## src/rtl/ddram_rd_arbiter.sv

```systemverilog
// Two-requester byte read arbiter over one 64-bit DDRAM read channel, round-robin on misses.
// Optional per-requester line buffers enabled by defining DDRAM_RD_ARB_LINE_CACHE_EN.
//
// state  | meaning
// S_IDLE | no DDRAM access in flight; grant a pending requester
// S_WAIT | DDRAM read outstanding for the granted requester

module ddram_rd_arbiter #(
   parameter int AW = 18
) (
   input  logic          clk_sys,
   input  logic          reset_n,
   input  logic          flush,
   input  logic [AW-1:0] a_addr,
   input  logic          a_rd,
   output logic [7:0]    a_data,
   output logic          a_rdy,
   input  logic [AW-1:0] b_addr,
   input  logic          b_rd,
   output logic [7:0]    b_data,
   output logic          b_rdy,
   output logic [AW-1:0] mem_addr,
   output logic          mem_req,
   input  logic          mem_ready,
   input  logic [63:0]   mem_dout
);

   typedef enum logic {S_IDLE = 1'b0, S_WAIT = 1'b1} state_t;

   state_t state, state_nxt;
   logic   grant, grant_nxt;     // 0 = A, 1 = B
   logic   last_grant;
   logic   hit_a, hit_b;
   logic   pend_a, pend_b;
   logic   start, fill;
   logic [7:0] hit_byte_a, hit_byte_b;
   logic [7:0] fill_byte_a, fill_byte_b;
   logic [AW-1:0] sel_addr;

   assign fill_byte_a = mem_dout[{a_addr[2:0], 3'b000} +: 8];
   assign fill_byte_b = mem_dout[{b_addr[2:0], 3'b000} +: 8];

`ifdef DDRAM_RD_ARB_LINE_CACHE_EN
   logic          valid_a, valid_b;
   logic          kill;
   logic [AW-4:0] tag_a, tag_b;
   logic [63:0]   line_a, line_b;

   // The granted requester never hits while its own fill is outstanding, so it cannot double-pulse.
   assign hit_a = a_rd && !a_rdy && valid_a && (tag_a == a_addr[AW-1:3]) &&
                  !(state == S_WAIT && grant == 1'b0);
   assign hit_b = b_rd && !b_rdy && valid_b && (tag_b == b_addr[AW-1:3]) &&
                  !(state == S_WAIT && grant == 1'b1);
   assign hit_byte_a = line_a[{a_addr[2:0], 3'b000} +: 8];
   assign hit_byte_b = line_b[{b_addr[2:0], 3'b000} +: 8];

   always_ff @(posedge clk_sys or negedge reset_n) begin
      if (!reset_n) begin
         valid_a <= 1'b0;
         valid_b <= 1'b0;
         kill    <= 1'b0;
         tag_a   <= '0;
         tag_b   <= '0;
         line_a  <= '0;
         line_b  <= '0;
      end else begin
         if (start)
            kill <= 1'b0;
         else if (flush && state == S_WAIT)
            kill <= 1'b1;
         if (fill && grant == 1'b0) begin
            line_a  <= mem_dout;
            tag_a   <= mem_addr[AW-1:3];
            valid_a <= !(kill || flush);
         end else if (flush) begin
            valid_a <= 1'b0;
         end
         if (fill && grant == 1'b1) begin
            line_b  <= mem_dout;
            tag_b   <= mem_addr[AW-1:3];
            valid_b <= !(kill || flush);
         end else if (flush) begin
            valid_b <= 1'b0;
         end
      end
   end
`else
   logic unused_flush;
   assign unused_flush = flush;
   assign hit_a        = 1'b0;
   assign hit_b        = 1'b0;
   assign hit_byte_a   = 8'h00;
   assign hit_byte_b   = 8'h00;
`endif

   // A rdy pulse blocks re-evaluation for one cycle so a held x_rd is not served twice.
   assign pend_a = a_rd && !a_rdy && !hit_a;
   assign pend_b = b_rd && !b_rdy && !hit_b;

   always_ff @(posedge clk_sys or negedge reset_n) begin
      if (!reset_n) begin
         state <= S_IDLE;
         grant <= 1'b0;
      end else begin
         state <= state_nxt;
         grant <= grant_nxt;
      end
   end

   always_comb begin
      state_nxt = state;
      grant_nxt = grant;
      case (state)
         S_IDLE: begin
            if (pend_a || pend_b) begin
               state_nxt = S_WAIT;
               grant_nxt = (pend_a && pend_b) ? !last_grant : pend_b;
            end
         end
         S_WAIT: begin
            if (mem_ready)
               state_nxt = S_IDLE;
         end
         default: state_nxt = S_IDLE;
      endcase
   end

   always_comb begin
      start    = (state == S_IDLE) && (pend_a || pend_b);
      fill     = (state == S_WAIT) && mem_ready;
      sel_addr = grant_nxt ? b_addr : a_addr;
   end

   always_ff @(posedge clk_sys or negedge reset_n) begin
      if (!reset_n) begin
         mem_req    <= 1'b0;
         mem_addr   <= '0;
         last_grant <= 1'b1;
         a_rdy      <= 1'b0;
         b_rdy      <= 1'b0;
         a_data     <= 8'h00;
         b_data     <= 8'h00;
      end else begin
         a_rdy <= 1'b0;
         b_rdy <= 1'b0;
         if (start) begin
            mem_req  <= 1'b1;
            mem_addr <= {sel_addr[AW-1:3], 3'b000};
         end
         if (fill) begin
            mem_req    <= 1'b0;
            last_grant <= grant;
         end
         if (fill && grant == 1'b0) begin
            a_data <= fill_byte_a;
            a_rdy  <= a_rd;
         end else if (hit_a) begin
            a_data <= hit_byte_a;
            a_rdy  <= 1'b1;
         end
         if (fill && grant == 1'b1) begin
            b_data <= fill_byte_b;
            b_rdy  <= b_rd;
         end else if (hit_b) begin
            b_data <= hit_byte_b;
            b_rdy  <= 1'b1;
         end
      end
   end

endmodule

```

## config.mk

```make
export PLATFORM = asap7
export DESIGN_NAME = ddram_rd_arbiter
export DESIGN_NICKNAME = d
export VERILOG_FILES = /design/src/rtl/ddram_rd_arbiter.sv
export SDC_FILE = /design/constraint.sdc
export NUM_CORES = 1
export LEC_CHECK = 0
export ABC_AREA = 0
export ABC_CLOCK_PERIOD_IN_PS = 380
export BUFFER_PORTS_ARGS = -buffer_cell BUFx3_ASAP7_75t_R
export CORE_MARGIN = 1
export CORE_UTILIZATION = 50
export CORNER = TC
export CTS_BUF_LIST = BUFx4_ASAP7_75t_R BUFx8_ASAP7_75t_R
export DETAILED_ROUTE_END_ITERATION = 6
export PLACE_DENSITY = 0.82
export SETUP_SLACK_MARGIN = 5.0
export SKIP_LAST_GASP = 1
export SLEW_MARGIN = 20
export SYNTH_ARGS = -nofsm -noshare
export SYNTH_HDL_FRONTEND = slang
export SYNTH_SLANG_ARGS = --single-unit
```

## constraint.sdc

```tcl
# times in ps, capacitances in fF
create_clock -name clk_sys -period 380 [get_ports clk_sys]
set_clock_uncertainty 10 [all_clocks]
set_input_delay 76 -clock clk_sys [delete_from_list [all_inputs] [get_ports clk_sys]]
set_output_delay 76 -clock clk_sys [all_outputs]
set_load 1 [all_outputs]
```

# Yosys cells after proc, flatten, opt, wreduce, memory -nomap -nowiden

Index checks and enable logic that the tools add are counted.

Bits in registers: 37
Input bits: 106
Output and inout bits: 37

Bitwise gates (word level): 2
Reduce and logical (&&, ||, !) cells: 12
Mux-type cells: 13
Shift-type cells: 2

Operator list:

| operator            | number |
|---|---|
| $shiftx A64 B7 Y8   | 2 |
| $mux W18            | 1 |
| $mux W8             | 2 |
| $mux W1             | 9 |
| $logic_and A1 B1 Y1 | 7 |
| $logic_not A1 Y1    | 3 |
| $not A1 Y1          | 2 |
| $pmux W1 S2         | 1 |
| $reduce_bool A2 Y1  | 1 |
| $logic_or A1 B1 Y1  | 1 |

# Logic depth before layout (Yosys ltp)

Gate-level depths: netlist of run 1.

Depth in word-level cells: 7
Mapped depth: 6
Mapped depth without buffers: 4

# Least setup slack after synthesis of run 1

OpenSTA, ideal clock, no wires.

Path type: input port to flip-flop
Start: in b_addr[0]
End: reg b_data[3]
Data arrival time: 200.8 ps
Path buffers: 2
Cell stages on the path: 6
Slack: 150.2 ps
Cells stage by stage: BUFx6f > BUFx6f > NAND2x1 > OA211x2 > AOI21x1 > AO31x2

Word-level cells in the longest chain between the ends: 2

Ends and longest elaborated chain:

| item                   | line | source |
|---|---|---|
| start: declaration     | 18   | `input logic [AW-1:0] b_addr,` |
| $shiftx A64 B7 Y8      | 41   | `assign fill_byte_b = mem_dout[{b_addr[2:0], 3'b000} +: 8];` |
| $mux W8                | 161  | `if (fill && grant == 1'b1) begin` |
| end signal: assignment | 162  | `b_data <= fill_byte_b;` |
| end signal: assignment | 165  | `b_data <= hit_byte_b;` |
| end: declaration       | 20   | `output logic [7:0] b_data,` |

Every way passes these cells. The select of a mux whose other input is x is not followed.
A chain may end at the register's enable or synchronous reset.

# Worst setup path after layout of run 1

Start: reg state
End: reg mem_addr[15]

Word-level cells in the longest chain between the ends: 2

Ends and longest elaborated chain:

| item                                                   | line     | source |
|---|---|---|
| start: declaration                                     | 30       | `state_t state, state_nxt;` |
| start signal: assignment                               | 105      | `state <= state_nxt;` |
| $mux W1 / $not A1 Y1 (equally long branches)           | -        |  |
| $mux W18 / $logic_and A1 B1 Y1 (equally long branches) | 131, 129 |  |
| end signal: assignment                                 | 148      | `mem_addr <= {sel_addr[AW-1:3], 3'b000};` |
| end: declaration                                       | 22       | `output logic [AW-1:0] mem_addr,` |

Parallel ways exist; a longest one is shown, timed or not.

==> results.cfg, run 1 <==
[setup_path]
timing.rr.start = state
worstPathArrival_ps = 277
reg2reg_slack_ps = 131
path_class = reg -> reg
startpoint = state
end_kind = flip-flop
worstReg2RegEnd = mem_addr[15]
critPathMaxFanout = 19
required_ps = 407
r2r_cells = 4
start_kind = flip-flop

[pwr]
power_switching_share_pct = 34.5
internal_power_w = 0.000420
ir_drop_mv = 3.96
power_leakage_nw = 43.5
combPwrFrac_pct = 54.6
p_seq_share_pct = 35.2
p_per_area_nw_per_um2 = 10500
pwr-share-clk_pct = 10.2
netSwitchingPower_w = 0.000221

[floorplanning]
die_w_um = 11.6
die_h_um = 11.6
floorplan.initialDensity_pct = 51.4
core_area_um2 = 90.3
die_area_um2 = 135
fp-row-count = 35
ioPinCount = 143

[synthesis]
netlist.area_leader.share_pct = 30.2
ys.warnings.count = 1
syn_avg_cell_area_um2 = 0.122
synth_area_leaders = DFFASRHQNx1 30%, NOR2x1 9.8%, AOI21x1 8.3%
ys_seq_area_share_pct = 30.2
ys_ff_latch = 37
syn_inst = 379
synth.distinct_cells = 23
yosysTopAreaCell = DFFASRHQNx1
synth_area_um2 = 46.4

[finish]
fin_nets = 648
antennaDiodeCount = 0
drive_above_1_share_pct = 40.7
reg.largest.list = mem_addr (15), a_data (8), b_data (8)
area.sequential_um2 = 14.0
largest_reg_flops = 15
n_fill_cell = 536
final_common_cell = BUFx3
final_cell_mix = 140 x BUFx3, 69 x INVx1, 52 x NOR2x1, 40 x AO21x1
area_growth_pct = 31.1
multi_input_comb_area_um2 = 26.7
fin_util_pct = 67.4
top_register = mem_addr

[global_routing]
grt_overflow = 0
grt_pass1_vias = 3645
grt_usage_pct = 9.59
grt_max_degree = 65
grt_pass1_wl_um = 1720

[timing]
maxSlewHeadroom_pct = 41.4
maxSlewViolCount = 0
setup_viol = 0
layout_min_cycle_time_ps = 250
setup_tns_ps = 0
tightest_slew_ps = 188
hold_viol_final = 0
period_share_pct = 65.7
rsz0062_at_grt = false
maxClockFrequency_mhz = 4010

[drt]
drtPass1Iterations = 3
wl_per_cell_um = 1.70
drt_iter0_markers = 67
drc = 0
num_vias = 3760
wirelength_um = 1040
vias_per_cell = 6.13
ant_nets = 0

[placed_design]
hpwlAfterDp_um = 879
gp_congestion = 0.530
port_buffers = 138

[worst_hold_path]
holdPathStages = 2
hp-class = in -> reg
worstHoldStart = mem_ready
whs_endpoint = state

[cts]
htree_num_levels = 2
cts_tree = built
hold_buffers = 0
cts.sinks = 37
clk_latency_ps = 54
cts-root-buf = BUFx4
cts_resized = 0
post-cts-setup-buffers = 0
cts_buffers = 5
clk_pin_slew_ps = 22
clockBufferDepth = 2

[run_status]
status = complete, no violations

[job]
drv_cap = 0
-- per-stage QoR --
| step | cells | area [µm²] | power (W) | hold WS, ps | setup slack (ps) |
|---|---|---|---|---|---|
| after floorplan | 417 | 48.1 | 0.000458 | 39.3 | 150 |
| after global placement | 605 | 60.1 | 0.000575 | 48.0 | 87.4 |
| after detailed placement | 605 | 60.1 | 0.000580 | 50.0 | 81.1 |
| after CTS | 613 | 60.9 | 0.000645 | 21.0 | 130 |
| after global routing | 613 | 60.9 | 0.000667 | 19.5 | 120 |
| final | 613 | 60.9 | 0.000640 | 22.0 | 131 |
-- critical path: stages, from the launching register on --
cell and delay [ps]:
DFFASRHQNx1 71, INVx2 19, AO21x2 52, NOR2x2 42, AO21x2 33
-- cell families after synthesis --
family                 count (synthesis)  synth area share [%]
other                                  2                 0.188
buffers and inverters                 94                  12.1
AOI/OAI and AO/OA                    148                  38.9
DFF                                   37                  30.2
and+or+nand+nor                       98                  18.6
-- worst max-delay path by stage --
stage	endpoint	slack, ps	cells after the start
global placement	b_data[3]	87	5
CTS	mem_addr[15]	130	4
finish	mem_addr[15]	131	4
detailed placement	b_data[4]	81	5
floorplan	b_data[3]	150	6
global route	mem_addr[6]	120	4
-- routing by layer --
metal / vias to the layer above / wire (µm) / global-route usage (%)
M4: 51 / 147 / 4.49
M1: 1540 / - / -
M7: - / 0 / 0
M6: 0 / 0 / 0
M2: 1918 / 382 / 22.3
M3: 251 / 465 / 17.9
M5: 0 / 46 / 2.51
-- final cells by class --
cell class	count	share of cell area [%]
tie	40	2.87
multi-input combinational	246	43.9
inverter	70	5.05
clock inverter	2	0.192
timing repair buffer	142	20.6
clock buffer	6	1.01
tap	70	3.35
sequential	37	23.0
-- power by group through the flow --
| stage | clock network, W | logic (W) | registers, W |
|---|---|---|---|
| after floorplan | 0 | 0.000233 | 0.000226 |
| after global placement | 0 | 0.000348 | 0.000228 |
| after detailed placement | 0 | 0.000351 | 0.000229 |
| after CTS | 0.0000670 | 0.000353 | 0.000226 |
| after global routing | 0.0000700 | 0.000368 | 0.000229 |
| final | 0.0000656 | 0.000350 | 0.000225 |
-- synthesized netlist by cell type --
master / n
OA211x2: 32
AO21x2: 10
BUFx3: 5
BUFx2: 9
AO31x2: 16
BUFx4f: 1
NOR2x1: 52
NAND2x1: 36
BUFx6f: 9
AO21x1: 40
INVx1: 69
AND3x1: 3
AND2x2: 6
AOI21x1: 33
OAI21x1: 1
OA21x2: 1
INVx2: 1
TIEHIx1: 1
AO22x1: 11
NOR2x2: 1
DFFASRHQNx1: 37
TIELOx1: 1
AO22x2: 4
(Power assumes the default switching activity.)
==> run 2: changes to the inputs <==
ABC_CLOCK_PERIOD_IN_PS = 230   (was 380)
clock period = 230 ps   (was 380 ps; I/O delays follow)
==> results.cfg, run 2 (same netlist as run 1, synthesis figures left out) <==
[run_status]
status = complete, no violations

[setup_path]
worstReg2RegEnd = mem_addr[3]
critPathMaxFanout = 9
timing.rr.start = b_rdy
end_kind = flip-flop
start_kind = flip-flop
r2r_cells = 6
startpoint = b_rdy
worstPathArrival_ps = 253
reg2reg_slack_ps = 6
required_ps = 258
path_class = reg -> reg

[cts]
clk_latency_ps = 56
htree_num_levels = 2
cts.sinks = 37
cts-root-buf = BUFx4
clk_pin_slew_ps = 24
cts_buffers = 5
clockBufferDepth = 2
cts_tree = built

[finish]
final_cell_mix = 143 x BUFx3, 68 x INVx1, 52 x NOR2x1, 40 x AO21x1
largest_reg_flops = 15
antennaDiodeCount = 0
top_register = mem_addr
reg.largest.list = mem_addr (15), a_data (8), b_data (8)
drive_above_1_share_pct = 44.1
final_common_cell = BUFx3
final_area_um2 = 64.0
fin_nets = 679
area_growth_pct = 37.9
n_fill_cell = 455

[floorplanning]
die_area_um2 = 135
die_w_um = 11.6
ioPinCount = 143
floorplan.initialDensity_pct = 51.4
die_h_um = 11.6
core_area_um2 = 90.3
fp-row-count = 35

[placed_design]
dpl-instance-area_um2 = 61.7
port_buffers = 138
dp_worst_setup_slack_ps = 7.02
gp_congestion = 0.513
hpwlAfterDp_um = 908

[drt]
vias_per_cell = 6.12
drc = 0
wl_per_cell_um = 1.68
num_vias = 3944
drtPass1Iterations = 3
wirelength_um = 1080
drt_iter0_markers = 125
ant_nets = 0

[timing]
maxClockFrequency_mhz = 4460
timing.hold.ws_ps = 1.93
tightest_slew_ps = 94.1
maxSlewHeadroom_pct = 70.6
layout_min_cycle_time_ps = 224
hold_viol_final = 0
setup_tns_ps = 0
fin_ws_ps = 5.60
setup_viol = 0
period_share_pct = 97.6
maxSlewViolCount = 0
rsz0062_at_grt = true

[global_routing]
grt_overflow = 0
grt_usage_pct = 9.95
grt_max_degree = 28
grt_pass1_vias = 3874
grt_pass1_wl_um = 1790

[job]
drv_cap = 0

[worst_hold_path]
worstHoldStart = a_addr[16]
whs_endpoint = mem_addr[16]
holdPathStages = 2
hp-class = in -> reg

[pwr]
ir_drop_mv = 7.49
p_per_area_nw_per_um2 = 17300
power_leakage_nw = 47.7
-- run 2: changes by cell type in the layout (fill, tap and decap cells not counted) --
cell / before / now
INVx3: 0 / 1
BUFx3: 140 / 143
INVx1: 69 / 68
BUFx6f: 2 / 12
INVx4: 0 / 1
INVx2: 3 / 2
BUFx2: 0 / 18
BUFx4: 6 / 5
BUFx8: 0 / 1
-- run 2: per-layer routing --
metal | part of all wire, % | track usage (%) | wire [µm] | up-vias
M3 | 46 | 19.7 | 497 | 255
M4 | 13 | 4.23 | 137 | 47
M2 | 38 | 22.5 | 410 | 2040
M1 | - | - | - | 1602
M6 | 0 | 0 | 0 | 0
M5 | 3.2 | 2.27 | 34 | 0
M7 | 0 | 0 | 0 | -
-- run 2: where the power goes --
part	switching [W]	leakage, nW	internal (W)
sequential	0.0000490	6.45	0.000323
combinational	0.000268	40.2	0.000349
clock	0.0000635	1.01	0.0000576
-- run 2: worst max path at each step --
stage,depth (start not counted),slack [ps],endpoint
after floorplan,5,8,mem_addr[14]
after global placement,6,13,mem_addr[11]
after detailed placement,6,7,mem_addr[13]
after CTS,3,4,b_rdy
after global routing,3,0.1,b_rdy
final,6,6,mem_addr[3]
-- run 2: timing repair --
| action | CTS | global route |
|---|---|---|
| resized for setup | 1 | 4 |
| setup endpoints to repair | 2 | 15 |
| setup buffers | 0 | 1 |
| pin swaps | 0 | 2 |
| hold buffers | 14 | 4 |
| endpoints found under the hold margin | 38 | 4 |
-- run 2: final cells by class --
class                   count  area [µm²]  share of cell area, %
flip-flops and latches     37        14.0                   21.9
well taps                  70        2.04                   3.19
clock inverters             2       0.160                  0.250
inverters                  70        3.09                   4.83
tie cells                  40        1.75                   2.73
repair buffers            173        15.6                   24.3
multi-input cells         246        26.7                   41.7
clock buffers               6       0.685                   1.07
-- run 2: metrics by stage --
stage                     std cells  utilization, %  total power, W
after floorplan                 417               -        0.000758
after detailed placement        617            68.3        0.000983
after global routing            644            70.9         0.00115
after global placement          617            68.3        0.000973
after CTS                       639            70.4         0.00111
final                           644            70.9         0.00111
-- run 2: worst max-delay path, stage by stage (launching register included) --
cell and delay (ps):
DFFASRHQNx1 63, BUFx3 26, NAND2x1 11, AO21x2 30, BUFx6f 24, AO22x1 23
AO21x2 17
==> run 3: changes to the inputs <==
CORE_UTILIZATION = 42   (was 50)
PLACE_DENSITY = 0.71   (was 0.82)
==> results.cfg, run 3 (same netlist as run 1, synthesis figures left out) <==
[run_status]
status = complete, no violations

[timing]
fin_ws_ps = 9.08
period_share_pct = 96.1
setup_tns_ps = 0
maxClockFrequency_mhz = 4530
tightest_slew_ps = 99.5
hold_viol_final = 0
setup_viol = 0
layout_min_cycle_time_ps = 221
maxSlewHeadroom_pct = 68.9
rsz0062_at_grt = true
maxSlewViolCount = 0

[drt]
ant_nets = 0
drc = 0
drt_iter0_markers = 73
num_vias = 3944
wirelength_um = 1120
drtPass1Iterations = 3
vias_per_cell = 6.06
wl_per_cell_um = 1.72

[cts]
clockBufferDepth = 2
cts_buffers = 5
htree_num_levels = 2
clk_pin_slew_ps = 21
cts-root-buf = BUFx4
clk_latency_ps = 55
cts.sinks = 37
cts_tree = built

[finish]
top_register = mem_addr
final_common_cell = BUFx3
reg.largest.list = mem_addr (15), a_data (8), b_data (8)
fin_nets = 680
final_cell_mix = 143 x BUFx3, 69 x INVx1, 52 x NOR2x1, 40 x AO21x1
largest_reg_flops = 15
area_growth_pct = 38.2
antennaDiodeCount = 0
stdcell_count = 651
drive_above_1_share_pct = 44.0

[global_routing]
grt_pass1_wl_um = 1780
grt_usage_pct = 8.76
grt_max_degree = 28
grt_overflow = 0
grt_pass1_vias = 3806

[floorplanning]
die_h_um = 12.5
fp-row-count = 38
floorplan.initialDensity_pct = 43.2
die_w_um = 12.5
ioPinCount = 143
die_area_um2 = 157
core_area_um2 = 107

[placed_design]
port_buffers = 138
dp_worst_setup_slack_ps = 5.81
dpl.cell_count = 622
hpwlAfterDp_um = 938
gp_congestion = 0.522

[worst_hold_path]
hp-class = in -> reg

[setup_path]
path_class = reg -> reg
end_kind = flip-flop
start_kind = flip-flop
required_ps = 258
critPathSlowestCell = DFFASRHQNx1
worstPathArrival_ps = 249
max_stage_delay_ps = 68
critPathMaxFanout = 9
cp_cell_sequence = AND3x1, OA21x2, BUFx6f, AO22x1, AO21x2

[pwr]
p_per_area_nw_per_um2 = 17200
power_leakage_nw = 47.4
ir_drop_mv = 8.39
finalPower_w = 0.00110

[job]
drv_cap = 0
[run 3: changes by cell type in the layout (fill, tap and decap cells not counted)]
cell	delta
BUFx2	+2
BUFx4	+3
BUFx6f	-1
BUFx8	-1
INVx1	+1
INVx2	-1
INVx3	-1
INVx4	-1
[run 3: layout make-up]
class / count / area [µm²]
Clock buffer: 8 / 0.816
Fill cell: 626 / 43.3
Inverter: 70 / 3.08
Multi-Input combinational cell: 246 / 26.7
Sequential cell: 37 / 14.0
Tap cell: 76 / 2.22
Tie cell: 40 / 1.75
Timing Repair Buffer: 174 / 15.6
[run 3: worst paths after layout]
path / end / cells past startpoint / slack (ps) / start
max in group asynchronous: mem_addr[17] / 4 / 133 / reset_n
hold / removal: mem_addr[6] / 2 / 2 / a_addr[6]
hold reg to reg: last_grant / 1 / 48 / last_grant
setup / recovery: mem_addr[17] / 5 / 9 / state
min in group asynchronous: b_data[6] / 3 / 17 / reset_n
setup reg to reg: mem_addr[17] / 5 / 9 / state
[run 3: power by group]
part           internal, W  switching [W]  total (W)
clock            0.0000621      0.0000574   0.000120
combinational     0.000345       0.000265   0.000610
sequential        0.000323      0.0000495   0.000372
[run 3: critical path: cells and delay by family, from the launching register on]
family	cells	cell delay, ps
AO/OA/AOI/OAI	3	72
flip-flops	1	68
AND/OR/NAND/NOR	1	29
buffers and inverters	1	23
[run 3: layer usage]
layer	GRT usage (%)	routed length [µm]	vias up
M7	0	0	-
M4	4.51	160	44
M2	20.3	418	2037
M1	-	-	1604
M5	1.80	35	0
M3	16.5	505	259
M6	0	0	0
[run 3: through the flow]
stage / hold WS [ps] / utilization (%) / instance area, µm²
3_3_place_gp: 45.1 / 57.4 / 61.7
3_5_place_dp: 46.2 / 57.4 / 61.7
5_1_grt: 0.0610 / 59.7 / 64.2
6_report: 2.13 / 59.7 / 64.2
4_1_cts: 0.207 / 59.1 / 63.5
2_1_floorplan: 9.33 / - / 48.1
[run 3: timing repair]
action	CTS	global route
pin swaps	0	1
gates resized for setup	0	2
setup endpoints to repair	6	8
setup buffers	1	0
hold buffers	12	8
endpoints found under the hold margin	33	8
